File: src/rtl/memory_control.sv
// Arbitrates icache and dcache requests onto a single RAM port.
// Round-robin grant, per-transaction timeout, sticky error flag.
module memory_control #(
  parameter int TIMEOUT = 255
) (
  input  logic        CLK,
  input  logic        nRST,
  input  logic        iREN,
  input  logic [31:0] iaddr,
  input  logic        dREN,
  input  logic        dWEN,
  input  logic [31:0] daddr,
  input  logic [31:0] dstore,
  output logic        iwait,
  output logic        dwait,
  output logic [31:0] iload,
  output logic [31:0] dload,
  output logic        ramREN,
  output logic        ramWEN,
  output logic [31:0] ramaddr,
  output logic [31:0] ramstore,
  input  logic [31:0] ramload,
  input  logic [1:0]  ramstate,
  output logic        memerr
);

  localparam logic [1:0] IDLE  = 2'd0;
  localparam logic [1:0] DSERV = 2'd1;
  localparam logic [1:0] ISERV = 2'd2;

  localparam logic [1:0] RS_ACCESS = 2'd2;
  localparam logic [1:0] RS_ERROR  = 2'd3;

  localparam logic LG_D = 1'b0;
  localparam logic LG_I = 1'b1;

  localparam int CLG = $clog2(TIMEOUT + 1);
  localparam int CW  = (CLG > 8) ? CLG : 8;
  localparam logic [CW-1:0] TMAX = CW'(TIMEOUT);

  logic [1:0]    state;
  logic [1:0]    state_n;
  logic          lastgrant;
  logic          lastgrant_n;
  logic [CW-1:0] cnt;
  logic [CW-1:0] cnt_n;
  logic [CW-1:0] cnt_inc;
  logic          memerr_n;

  logic dreq;
  logic ireq;
  logic acc;
  logic err;
  logic tmo;
  logic sreq;

  assign dreq    = dREN | dWEN;
  assign ireq    = iREN;
  assign acc     = (ramstate == RS_ACCESS);
  assign err     = (ramstate == RS_ERROR);
  assign cnt_inc = cnt + CW'(1);
  // this cycle is the TIMEOUT-th one spent waiting
  assign tmo     = (cnt_inc == TMAX);
  assign sreq    = (state == ISERV) ? ireq : dreq;

  assign iload = ramload;
  assign dload = ramload;

  // arbitration, completion, drop, error and timeout decisions
  always_comb begin
    state_n     = state;
    lastgrant_n = lastgrant;
    cnt_n       = '0;
    memerr_n    = memerr;
    unique case (state)
      IDLE: begin
        if (dreq && ireq) begin
          state_n = (lastgrant == LG_I) ? DSERV : ISERV;
        end else if (dreq) begin
          state_n = DSERV;
        end else if (ireq) begin
          state_n = ISERV;
        end
      end
      DSERV, ISERV: begin
        if (!sreq) begin
          state_n = IDLE;
        end else if (acc) begin
          state_n     = IDLE;
          lastgrant_n = (state == ISERV) ? LG_I : LG_D;
        end else if (err || tmo) begin
          state_n  = IDLE;
          memerr_n = 1'b1;
        end else begin
          cnt_n = cnt_inc;
        end
      end
      default: state_n = IDLE;
    endcase
  end

  // RAM strobes, address mux and cache stall signals
  always_comb begin
    iwait    = 1'b1;
    dwait    = 1'b1;
    ramREN   = 1'b0;
    ramWEN   = 1'b0;
    ramaddr  = '0;
    ramstore = '0;
    unique case (state)
      DSERV: begin
        ramaddr  = daddr;
        ramstore = dstore;
        ramWEN   = dWEN;
        ramREN   = dREN & ~dWEN;
        dwait    = ~(dreq & acc);
      end
      ISERV: begin
        ramaddr = iaddr;
        ramREN  = 1'b1;
        iwait   = ~(ireq & acc);
      end
      default: ;
    endcase
  end

  // state, round-robin memory, timeout counter and sticky error
  always_ff @(posedge CLK or negedge nRST) begin
    if (!nRST) begin
      state     <= IDLE;
      lastgrant <= LG_I;
      cnt       <= '0;
      memerr    <= 1'b0;
    end else begin
      state     <= state_n;
      lastgrant <= lastgrant_n;
      cnt       <= cnt_n;
      memerr    <= memerr_n;
    end
  end

endmodule

File: config.mk
export PLATFORM = ihp-sg13g2
export DESIGN_NAME = memory_control
export DESIGN_NICKNAME = d
export VERILOG_FILES = /design/src/rtl/memory_control.sv
export SDC_FILE = /design/constraint.sdc
export NUM_CORES = 1
export LEC_CHECK = 0
export BUFFER_PORTS_ARGS = -buffer_cell sg13g2_buf_2
export CAP_MARGIN = 20
export CORE_MARGIN = 22
export CORE_UTILIZATION = 29
export CTS_CLUSTER_SIZE = 5
export DETAILED_ROUTE_END_ITERATION = 12
export HOLD_SLACK_MARGIN = 0.08
export PLACE_DENSITY = 0.8
export SLEW_MARGIN = 20
export SYNTH_ARGS = -nofsm -noshare
export SYNTH_HDL_FRONTEND = slang
export SYNTH_SLANG_ARGS = --single-unit
export TNS_END_PERCENT = 5
File: constraint.sdc
create_clock -name CLK -period 1.02 [get_ports CLK]
set_input_delay 0.306 -clock CLK [delete_from_list [all_inputs] [get_ports CLK]]
set_output_delay 0.306 -clock CLK [all_outputs]
set_load 0.01 [all_outputs]
==> impl_metrics.toml, run 1 <==
[synth]
netlist_instances = 254
ys_dominant_reg_cell = "dfrbpq_1"
synth_seq_area_share_pct = 22.36
synth_area_leader_cell = "dfrbpq_1"
synth_common_cells = "buf_1 (74), and2_1 (35), inv_1 (35), a22oi_1 (33), dfrbpq_1 (12)"
synth_comb_area_leader = "buffers and inverters"
syn_avg_cell_area_um2 = 10.36
synth-simple-area-share_pct = 28.57
synth_top_area_share_pct = 22.36
syn_area_um2 = 2631
ys_types = 25
ys_ff_latch = 12
yosysMostFrequentCell = "buf_1"
ys_warn_count = 1
synth_fp_nets = 389
synth_xor_area_share_pct = 0
synth_compound_area_share_pct = 18.24
synth_area_leaders = "dfrbpq_1 (22%), buf_1 (20%), a22oi_1 (14%)"
yosys-mux-area-fraction_pct = 0.6900

[layout]
fill_cells = 555
antenna_cells = 0
multiInputGateArea_um2 = 1256
drive_gt1_share_pct = 52.05
final_util_pct = 46.02
fin_area_um2 = 4133
nNetsFinal = 527
syn2layout_area_growth_pct = 57.10
regArea_um2 = 589.7

[timing]
period_share_pct = 120.4
timing.fmax_mhz = 814.4
fin_setup_tns_ns = -11.93
slew_headroom_pct = 94.02
fin_ws_ns = -0.2079
hold_viol_final = 0
timing.hold.ws_ns = 0.3172
drv_fanout = 0
clock_skew_ns = 0.001549
rsz0062_at_grt = "true"
period_needed_ns = 1.228
setup_violations = 77
maxSlewViolCount = 0
tightest_slew_ns = 0.1499

[setup_path]
worst_ep_arrival_time_ns = 0.92
ff2ff_path_depth = 7
start_kind = "register"
startpoint = "state[1]$_DFFE_PN0P_"
r2r-start = "state[1]$_DFFE_PN0P_"
critPathMaxFanout = 8
endpoint_kind = "primary output"
crit_type = "reg2out"
slowest_delay_ns = 0.20
r2r_slack_ns = -0.08
required_ns = 0.71
slowest_stage = "dfrbpq_2"
rr_endpoint = "cnt[6]$_DFF_PN0_"
cp_cell_sequence = "nor2b_2 > buf_8 > buf_8 > a22oi_1 > inv_1 > buf_2"
cpMostUsedCell = "buf_8"

[route]
first_pass_iters = 4
vias_per_cell = 5.272
drc = 0
ant_nets = 0
totalWireLength_um = 11080
wl_per_cell_um = 28.42
drtIter0Drc = 101
num_vias = 2056

[clock_network]
cts_sinks = 12
htreeDepth = 1
cts_buffers = 3
cts_tree = "built"
clock-root-buffer = "buf_4"
clk_pin_slew_ns = 0.04
hold_buffers = 0
clock_latency_ns = 0.18
cts_buffer_depth = 2

[floorplanning]
initial_core_util_pct = 29.29
die_w_um = 139.2
io-pin-count = 268
rows = 25
die_y_um = 139.2
die_area_um2 = 19390
nWellTaps = 0
core-area_um2 = 8981

[worst_hold_path]
hold_path_startpoint = "lastgrant$_DFFE_PN1P_"
worstHoldEndpoint = "lastgrant$_DFFE_PN1P_"
hold_depth = 2
hold_path_class = "reg2reg"

[place]
place_congestion = 0.6448
preCtsSetupSlack_ns = -0.08726
io_buffers = 171
dpl.hpwl_um = 9911
place_area_um2 = 3984

[power_and_ir_drop]
ir_drop_v = 0.01154
powerDensity_nw_per_um2 = 841.3
power.leakage_uw = 0.3379

[job]
drv_cap = 0

[global_routing]
grt_max_degree = 9
grt_pass1_vias = 2022
grt_use_total_pct = 7.297
antenna_found_initial = 0
grt-ovfl-total = 0
grt_first_pass_wirelength_um = 15350

[run_status]
violations = "setup timing"
status = "finished with violations"
[critical path, delay by kind of cell, from the launching register on]
family          cells  cell delay (ns)
compound gates      1             0.07
simple gates        1             0.16
buf+inv             4             0.32
flops               1             0.20
[final cells by class]
cell class / instances / area share (%)
Inverter: 35 / 4.609
Multi-Input combinational cell: 128 / 30.38
Clock buffer: 3 / 1.054
Sequential cell: 12 / 14.27
Timing Repair Buffer: 212 / 49.69
[stage by stage]
stage	power, µW	std cells
final	3477	390
after CTS	3427	390
after global placement	3059	384
after floorplan	1929	254
after detailed placement	3119	384
after global routing	3690	390
[report_power, final]
part | internal (µW) | total [µW] | switching [µW]
Sequential | 735 | 776 | 40.8
Clock | 108 | 215 | 106
Combinational | 1320 | 2490 | 1160
Total | 2170 | 3480 | 1310
[sequential cells by signal, indices dropped and copies added, names as in the netlist]
register	count
cnt	8
lastgrant	1
memerr	1
state	2
[cell usage in the layout, fill, tap and decap left out]
cell,count
dfrbpq_1,11
buf_4,5
nand3_1,5
inv_1,35
a21o_1,1
buf_1,18
a22oi_1,33
or3_1,3
nor3_1,5
buf_8,8
mux2_1,1
and4_1,1
o21ai_1,7
and2_1,35
or2_1,1
nor2b_2,2
nor4_2,2
buf_2,183
nand4_1,1
buf_16,1
nand2_1,11
dfrbpq_2,1
nand2b_1,1
or4_1,1
nor2b_1,3
nor2_1,9
a21oi_1,5
or2_2,1
[worst max-delay path by stage]
stage	endpoint	slack, ns	cells after the start
after floorplan	ramstore[10]	-0.008	5
after global placement	ramaddr[24]	-0.05	6
after detailed placement	ramaddr[3]	-0.09	6
after CTS	ramaddr[3]	-0.23	6
after global routing	ramaddr[14]	-0.27	6
final	ramaddr[5]	-0.21	6
[metal layers]
| layer | global-route usage (%) | wire (µm) |
|---|---|---|
| Metal4 | 0.07283 | 201 |
| Metal5 | 0 | 0 |
| Metal3 | 11.46 | 4927 |
| Metal2 | 18.55 | 5955 |
[logic make-up after synthesis]
| family | Yosys count |
|---|---|
| AOI/OAI and AO/OA | 46 |
| buffers and inverters | 114 |
| DFF | 12 |
| muxes | 1 |
| and+or+nand+nor | 81 |
[what timing repair did]
action,CTS,global route
setup endpoints to repair,78,79
gates resized for setup,9,6
setup buffers,3,0
pin swaps,19,6
Power figures use the tool's default switching activity.
==> run 2: changes to the inputs <==
- CELL_PAD_IN_SITES_DETAIL_PLACEMENT: unset -> 2
- CELL_PAD_IN_SITES_GLOBAL_PLACEMENT: unset -> 2
- CORE_UTILIZATION: 29 -> 11
- PLACE_DENSITY: 0.8 -> unset
- PLACE_DENSITY_LB_ADDON: unset -> 0.1
==> run 2 against run 1 <==
The run still ends with setup timing unresolved. Core utilization decreased by 27 points. Sequential cell count unchanged. Clock power increased by 60%. Sequential share of layout area decreased by 0.96 points. Via count decreased by 5.1%. Wire length increased by 28%. Design area increased by 7.2%. Worst setup slack improved by 0.051 ns. Final cell count increased by 0.77%. Register-to-register slack improved by 0.02 ns.
==> impl_metrics.toml, run 2 (same netlist as run 1, synthesis figures left out) <==
[run_status]
status = "finished with violations"
violations = "setup timing"

[timing]
period_needed_ns = 1.177
fin_ws_ns = -0.1566
clock_skew_ns = 0.002559
drv_fanout = 0
timing.fmax_mhz = 849.9
hold_viol_final = 0
setup_violations = 72
rsz0062_at_grt = "true"
tightest_slew_ns = 0.1532
maxSlewViolCount = 0
period_share_pct = 115.3
slew_headroom_pct = 93.89

[floorplanning]
rows = 40
core-area_um2 = 23370
die_w_um = 198.7
io-pin-count = 268
nWellTaps = 0
die_y_um = 198.7
initial_core_util_pct = 11.26
die_area_um2 = 39460

[setup_path]
critPathMaxFanout = 8
worst_ep_arrival_time_ns = 0.87
start_kind = "register"
crit_type = "reg2out"
required_ns = 0.71
endpoint_kind = "primary output"

[layout]
fill_cells = 1824
nNetsFinal = 530
antenna_cells = 0
final_common_cell = "buf_2"
fin_area_um2 = 4431
largest_reg_flops = 8
drive_gt1_share_pct = 51.40
final_cell_mix = "buf_2 (174), inv_1 (35), and2_1 (35)"
final_util_pct = 18.96
regMostFlops = "cnt"
regArea_um2 = 589.7
multiInputGateArea_um2 = 1259
syn2layout_area_growth_pct = 68.41
reg_top3 = "cnt: 8 flops, state: 2 flops"

[clock_network]
htreeDepth = 1
cts_tree = "built"
clk_pin_slew_ns = 0.03
clock_latency_ns = 0.13
cts_buffers = 3
cts_buffer_depth = 2
hold_buffers = 0
cts_sinks = 12
clock-root-buffer = "buf_8"

[place]
io_buffers = 171
place_congestion = 0.5992
dpl.hpwl_um = 12940
place_area_um2 = 4130

[global_routing]
antenna_found_initial = 0
grt_pass1_vias = 2212
grt_max_degree = 9
grt_use_total_pct = 4.502
grt_first_pass_wirelength_um = 18980
grt-ovfl-total = 0

[route]
first_pass_iters = 4
wl_per_cell_um = 36.17
ant_nets = 0
vias_per_cell = 4.964
drtIter0Drc = 56
totalWireLength_um = 14220
num_vias = 1951
drc = 0

[worst_hold_path]
hold_path_class = "reg2reg"

[power_and_ir_drop]
powerDensity_nw_per_um2 = 926.4
power.leakage_uw = 1.198
ir_drop_v = 0.007210
total_power_uw = 4105

[job]
drv_cap = 0
-- run 2: repair_timing --
item / 4_1_cts / 5_1_grt
pin swaps: 26 / 10
setup endpoints to repair: 73 / 79
setup buffers: 5 / 1
resized for setup: 11 / 3
gates cloned: 0 / 0
-- run 2: power by group --
part | switching, µW | internal (µW)
Clock | 126 | 217
Combinational | 1310 | 1670
Sequential | 42.6 | 737
Total | 1480 | 2620
-- run 2: per-stage QoR --
stage | setup WS, ns | setup TNS (ns) | hold WS (ns) | std cells
floorplan | -0.008480 | -0.2544 | 0.2738 | 254
global placement | -0.1028 | -3.047 | 0.3164 | 384
detailed placement | -0.1201 | -4.040 | 0.3206 | 384
CTS | -0.1841 | -11.00 | 0.3341 | 392
global route | -0.2235 | -14.31 | 0.3422 | 393
finish | -0.1566 | -8.719 | 0.3233 | 393
-- run 2: worst max-delay path, cell delays in order (launching register included) --
cell and delay, ns:
dfrbpq_2 0.19, nor2b_2 0.14, buf_8 0.12, buf_8 0.08
a22oi_1 0.07, inv_1 0.05, buf_2 0.09
-- run 2: final timing paths --
kind / from / end / slack [ns] / depth (start not counted)
worst min-delay path: memerr$_DFFE_PN0P_ / memerr$_DFFE_PN0P_ / 0.32 / 1
min in group asynchronous: nRST / cnt[3]$_DFF_PN0_ / 0.44 / 1
max in group asynchronous: nRST / memerr$_DFFE_PN0P_ / 0.42 / 2
worst max-delay path: state[1]$_DFFE_PN0P_ / ramaddr[15] / -0.16 / 6
worst max register to register: state[0]$_DFFE_PN0P_ / cnt[1]$_DFF_PN0_ / -0.06 / 7
worst min register to register: memerr$_DFFE_PN0P_ / memerr$_DFFE_PN0P_ / 0.32 / 1
-- run 2: routing by layer --
metal	routed length (µm)	global-route usage [%]	vias up
Metal5	0	0	-
Metal1	-	-	1049
Metal4	81	0.09070	0
Metal2	8210	11.89	883
Metal3	5923	6.643	19
-- run 2: area by class of cell --
| cell class | instances | share of cell area [%] |
|---|---|---|
| repair buffers | 215 | 52.38 |
| clock buffers | 3 | 1.597 |
| inverters | 35 | 4.300 |
| flip-flops and latches | 12 | 13.31 |
| multi-input cells | 128 | 28.42 |
==> run 3: changes to the inputs <==
- PLACE_DENSITY: unset -> 0.78
- PLACE_DENSITY_LB_ADDON: 0.1 -> unset
==> run 3 against run 2 <==
Largest cell class unchanged. Core utilization shrank 0.61 points. Count of clock-buffer cells in the layout is the same. The flow still finishes with violations (setup timing). Largest power group unchanged. Die area is the same.
==> impl_metrics.toml, run 3 (same netlist as run 1, synthesis figures left out) <==
[run_status]
status = "finished with violations"
violations = "setup timing"

[timing]
period_needed_ns = 1.227
tightest_slew_ns = 0.1467
period_share_pct = 120.3
fin_ws_ns = -0.2073
maxSlewViolCount = 0
timing.fmax_mhz = 814.8
drv_fanout = 0
timing.hold.ws_ns = 0.3020
slew_headroom_pct = 94.15
setup_violations = 77
hold_viol_final = 0
rsz0062_at_grt = "true"
clock_skew_ns = 0.0001605
fin_setup_tns_ns = -11.47

[power_and_ir_drop]
powerDensity_nw_per_um2 = 908.4
power.leakage_uw = 1.202
p_sw_share_pct = 37.47
ir_drop_v = 0.01175
seq_power_share_pct = 20.0
p_switching_uw = 1460
p_clk_share_pct = 8.5
total_power_uw = 3896
combPwrFrac_pct = 71.5
power.internal_uw = 2435

[setup_path]
required_ns = 0.71
slowest_delay_ns = 0.18
cpMostUsedCell = "buf_2"
worst_ep_arrival_time_ns = 0.92
cp_cell_sequence = "nor2b_2 > buf_4 > buf_2 > nand3_1 > buf_2"
r2r-start = "state[0]$_DFFE_PN0P_"
rr_endpoint = "cnt[5]$_DFF_PN0_"
endpoint_kind = "primary output"
ff2ff_path_depth = 7
path_delay_family = "buffers and inverters"
crit_buf_inv = 3
start_kind = "register"
slowest_stage = "dfrbpq_1"
crit_type = "reg2out"
r2r_slack_ns = -0.08
critPathMaxFanout = 6

[global_routing]
grt_use_total_pct = 4.381
grt-ovfl-total = 0
grt_pass1_vias = 2246
antenna_found_initial = 0
grt_max_degree = 9
grt_first_pass_wirelength_um = 18910

[floorplanning]
die_y_um = 198.7
die_area_um2 = 39460
initial_core_util_pct = 11.26
io-pin-count = 268
core-area_um2 = 23370
die_w_um = 198.7
nWellTaps = 0
rows = 40

[route]
vias_per_cell = 5.227
dr_wl_metal3_um = 5585
totalWireLength_um = 13910
first_pass_iters = 4
drtIter0Drc = 59
metal4WireLength_um = 175
drc = 0
num_vias = 2049
ant_nets = 0
wl_metal2_um = 8151
wl_per_cell_um = 35.49

[worst_hold_path]
worstHoldEndpoint = "lastgrant$_DFFE_PN1P_"
hold_path_startpoint = "lastgrant$_DFFE_PN1P_"
hold_path_class = "reg2reg"
hold_depth = 2

[layout]
final_cell_mix = "buf_2 (181), inv_1 (35), and2_1 (35)"
largest_reg_flops = 8
nNetsFinal = 529
final_common_cell = "buf_2"
antenna_cells = 0
reg_top3 = "cnt: 8 flops, state: 2 flops"
fill_cells = 1827
drive_gt1_share_pct = 53.06
syn2layout_area_growth_pct = 63.03
regMostFlops = "cnt"

[clock_network]
hold_buffers = 0
clock-root-buffer = "buf_8"
cts_buffers = 3
cts_sinks = 12
clk_pin_slew_ns = 0.03
cts_tree = "built"
clock_latency_ns = 0.13
htreeDepth = 1
cts_buffer_depth = 2

[place]
io_buffers = 171
dpl.hpwl_um = 12490
place_congestion = 0.6249
preCtsSetupSlack_ns = -0.2782

[job]
drv_cap = 0
-- run 3: cell count changes in the layout (fill, tap and decap cells not counted), moves of 2 or more --
cell    before  now
buf_16       7    2
buf_2      174  181
buf_8       13   15
buf_1       22   16
-- run 3: metal layers --
metal | part of all wire (%) | vias up | GRT usage (%)
Metal1 | - | 1047 | -
Metal2 | 59 | 975 | 11.89
Metal3 | 40 | 27 | 6.230
Metal4 | 1.3 | 0 | 0.06803
Metal5 | 0 | - | 0
-- run 3: worst max path at each step --
stage                       end            startpoint  slack [ns]  depth (start not counted)
4_1_cts             ramaddr[24]  state[0]$_DFFE_PN0P_       -0.24                          6
3_5_place_dp         ramaddr[8]  state[0]$_DFFE_PN0P_       -0.28                          7
2_1_floorplan      ramstore[10]  state[0]$_DFFE_PN0P_      -0.008                          5
5_1_grt             ramaddr[31]  state[0]$_DFFE_PN0P_       -0.30                          6
3_3_place_gp   cnt[6]$_DFF_PN0_                  dWEN        -0.1                          6
6_report                  dwait  state[0]$_DFFE_PN0P_       -0.21                          5
-- run 3: power by group through the flow --
stage | logic (µW) | clock network (µW) | registers (µW)
after global placement | 2340 | 0 | 777
after detailed placement | 2430 | 0 | 780
final | 2790 | 331 | 778
after CTS | 2710 | 338 | 780
after global routing | 3030 | 354 | 787
after floorplan | 1160 | 0 | 767
-- run 3: worst register-to-register path, stage by stage (launching register included) --
cell and delay, ns:
dfrbpq_1 0.17, buf_2 0.08, nor2b_2 0.11, buf_8 0.12, a22oi_1 0.08, or2_2 0.22
buf_2 0.12, a21oi_1 0.07
-- run 3: repair_timing --
| action | 4_1_cts | 5_1_grt |
|---|---|---|
| cloned | 0 | 0 |
| setup buffers | 2 | 3 |
| endpoints found under the setup margin | 79 | 79 |
| resized for setup | 21 | 9 |
| pin swaps | 18 | 6 |
-- run 3: final cells by class --
class	instances	area [µm²]	share of cell area (%)
timing repair buffer	214	2175	50.72
multi-input combinational	128	1263	29.44
sequential	12	589.7	13.75
inverter	35	190.5	4.442
clock buffer	3	70.76	1.650
-- run 3: through the flow --
stage | instance area, µm² | instances | utilization (%)
after floorplan | 2636 | 254 | -
after CTS | 4204 | 389 | 17.99
after global routing | 4289 | 392 | 18.35
after detailed placement | 3975 | 384 | 17.01
after global placement | 3968 | 383 | 16.98
final | 4289 | 392 | 18.35
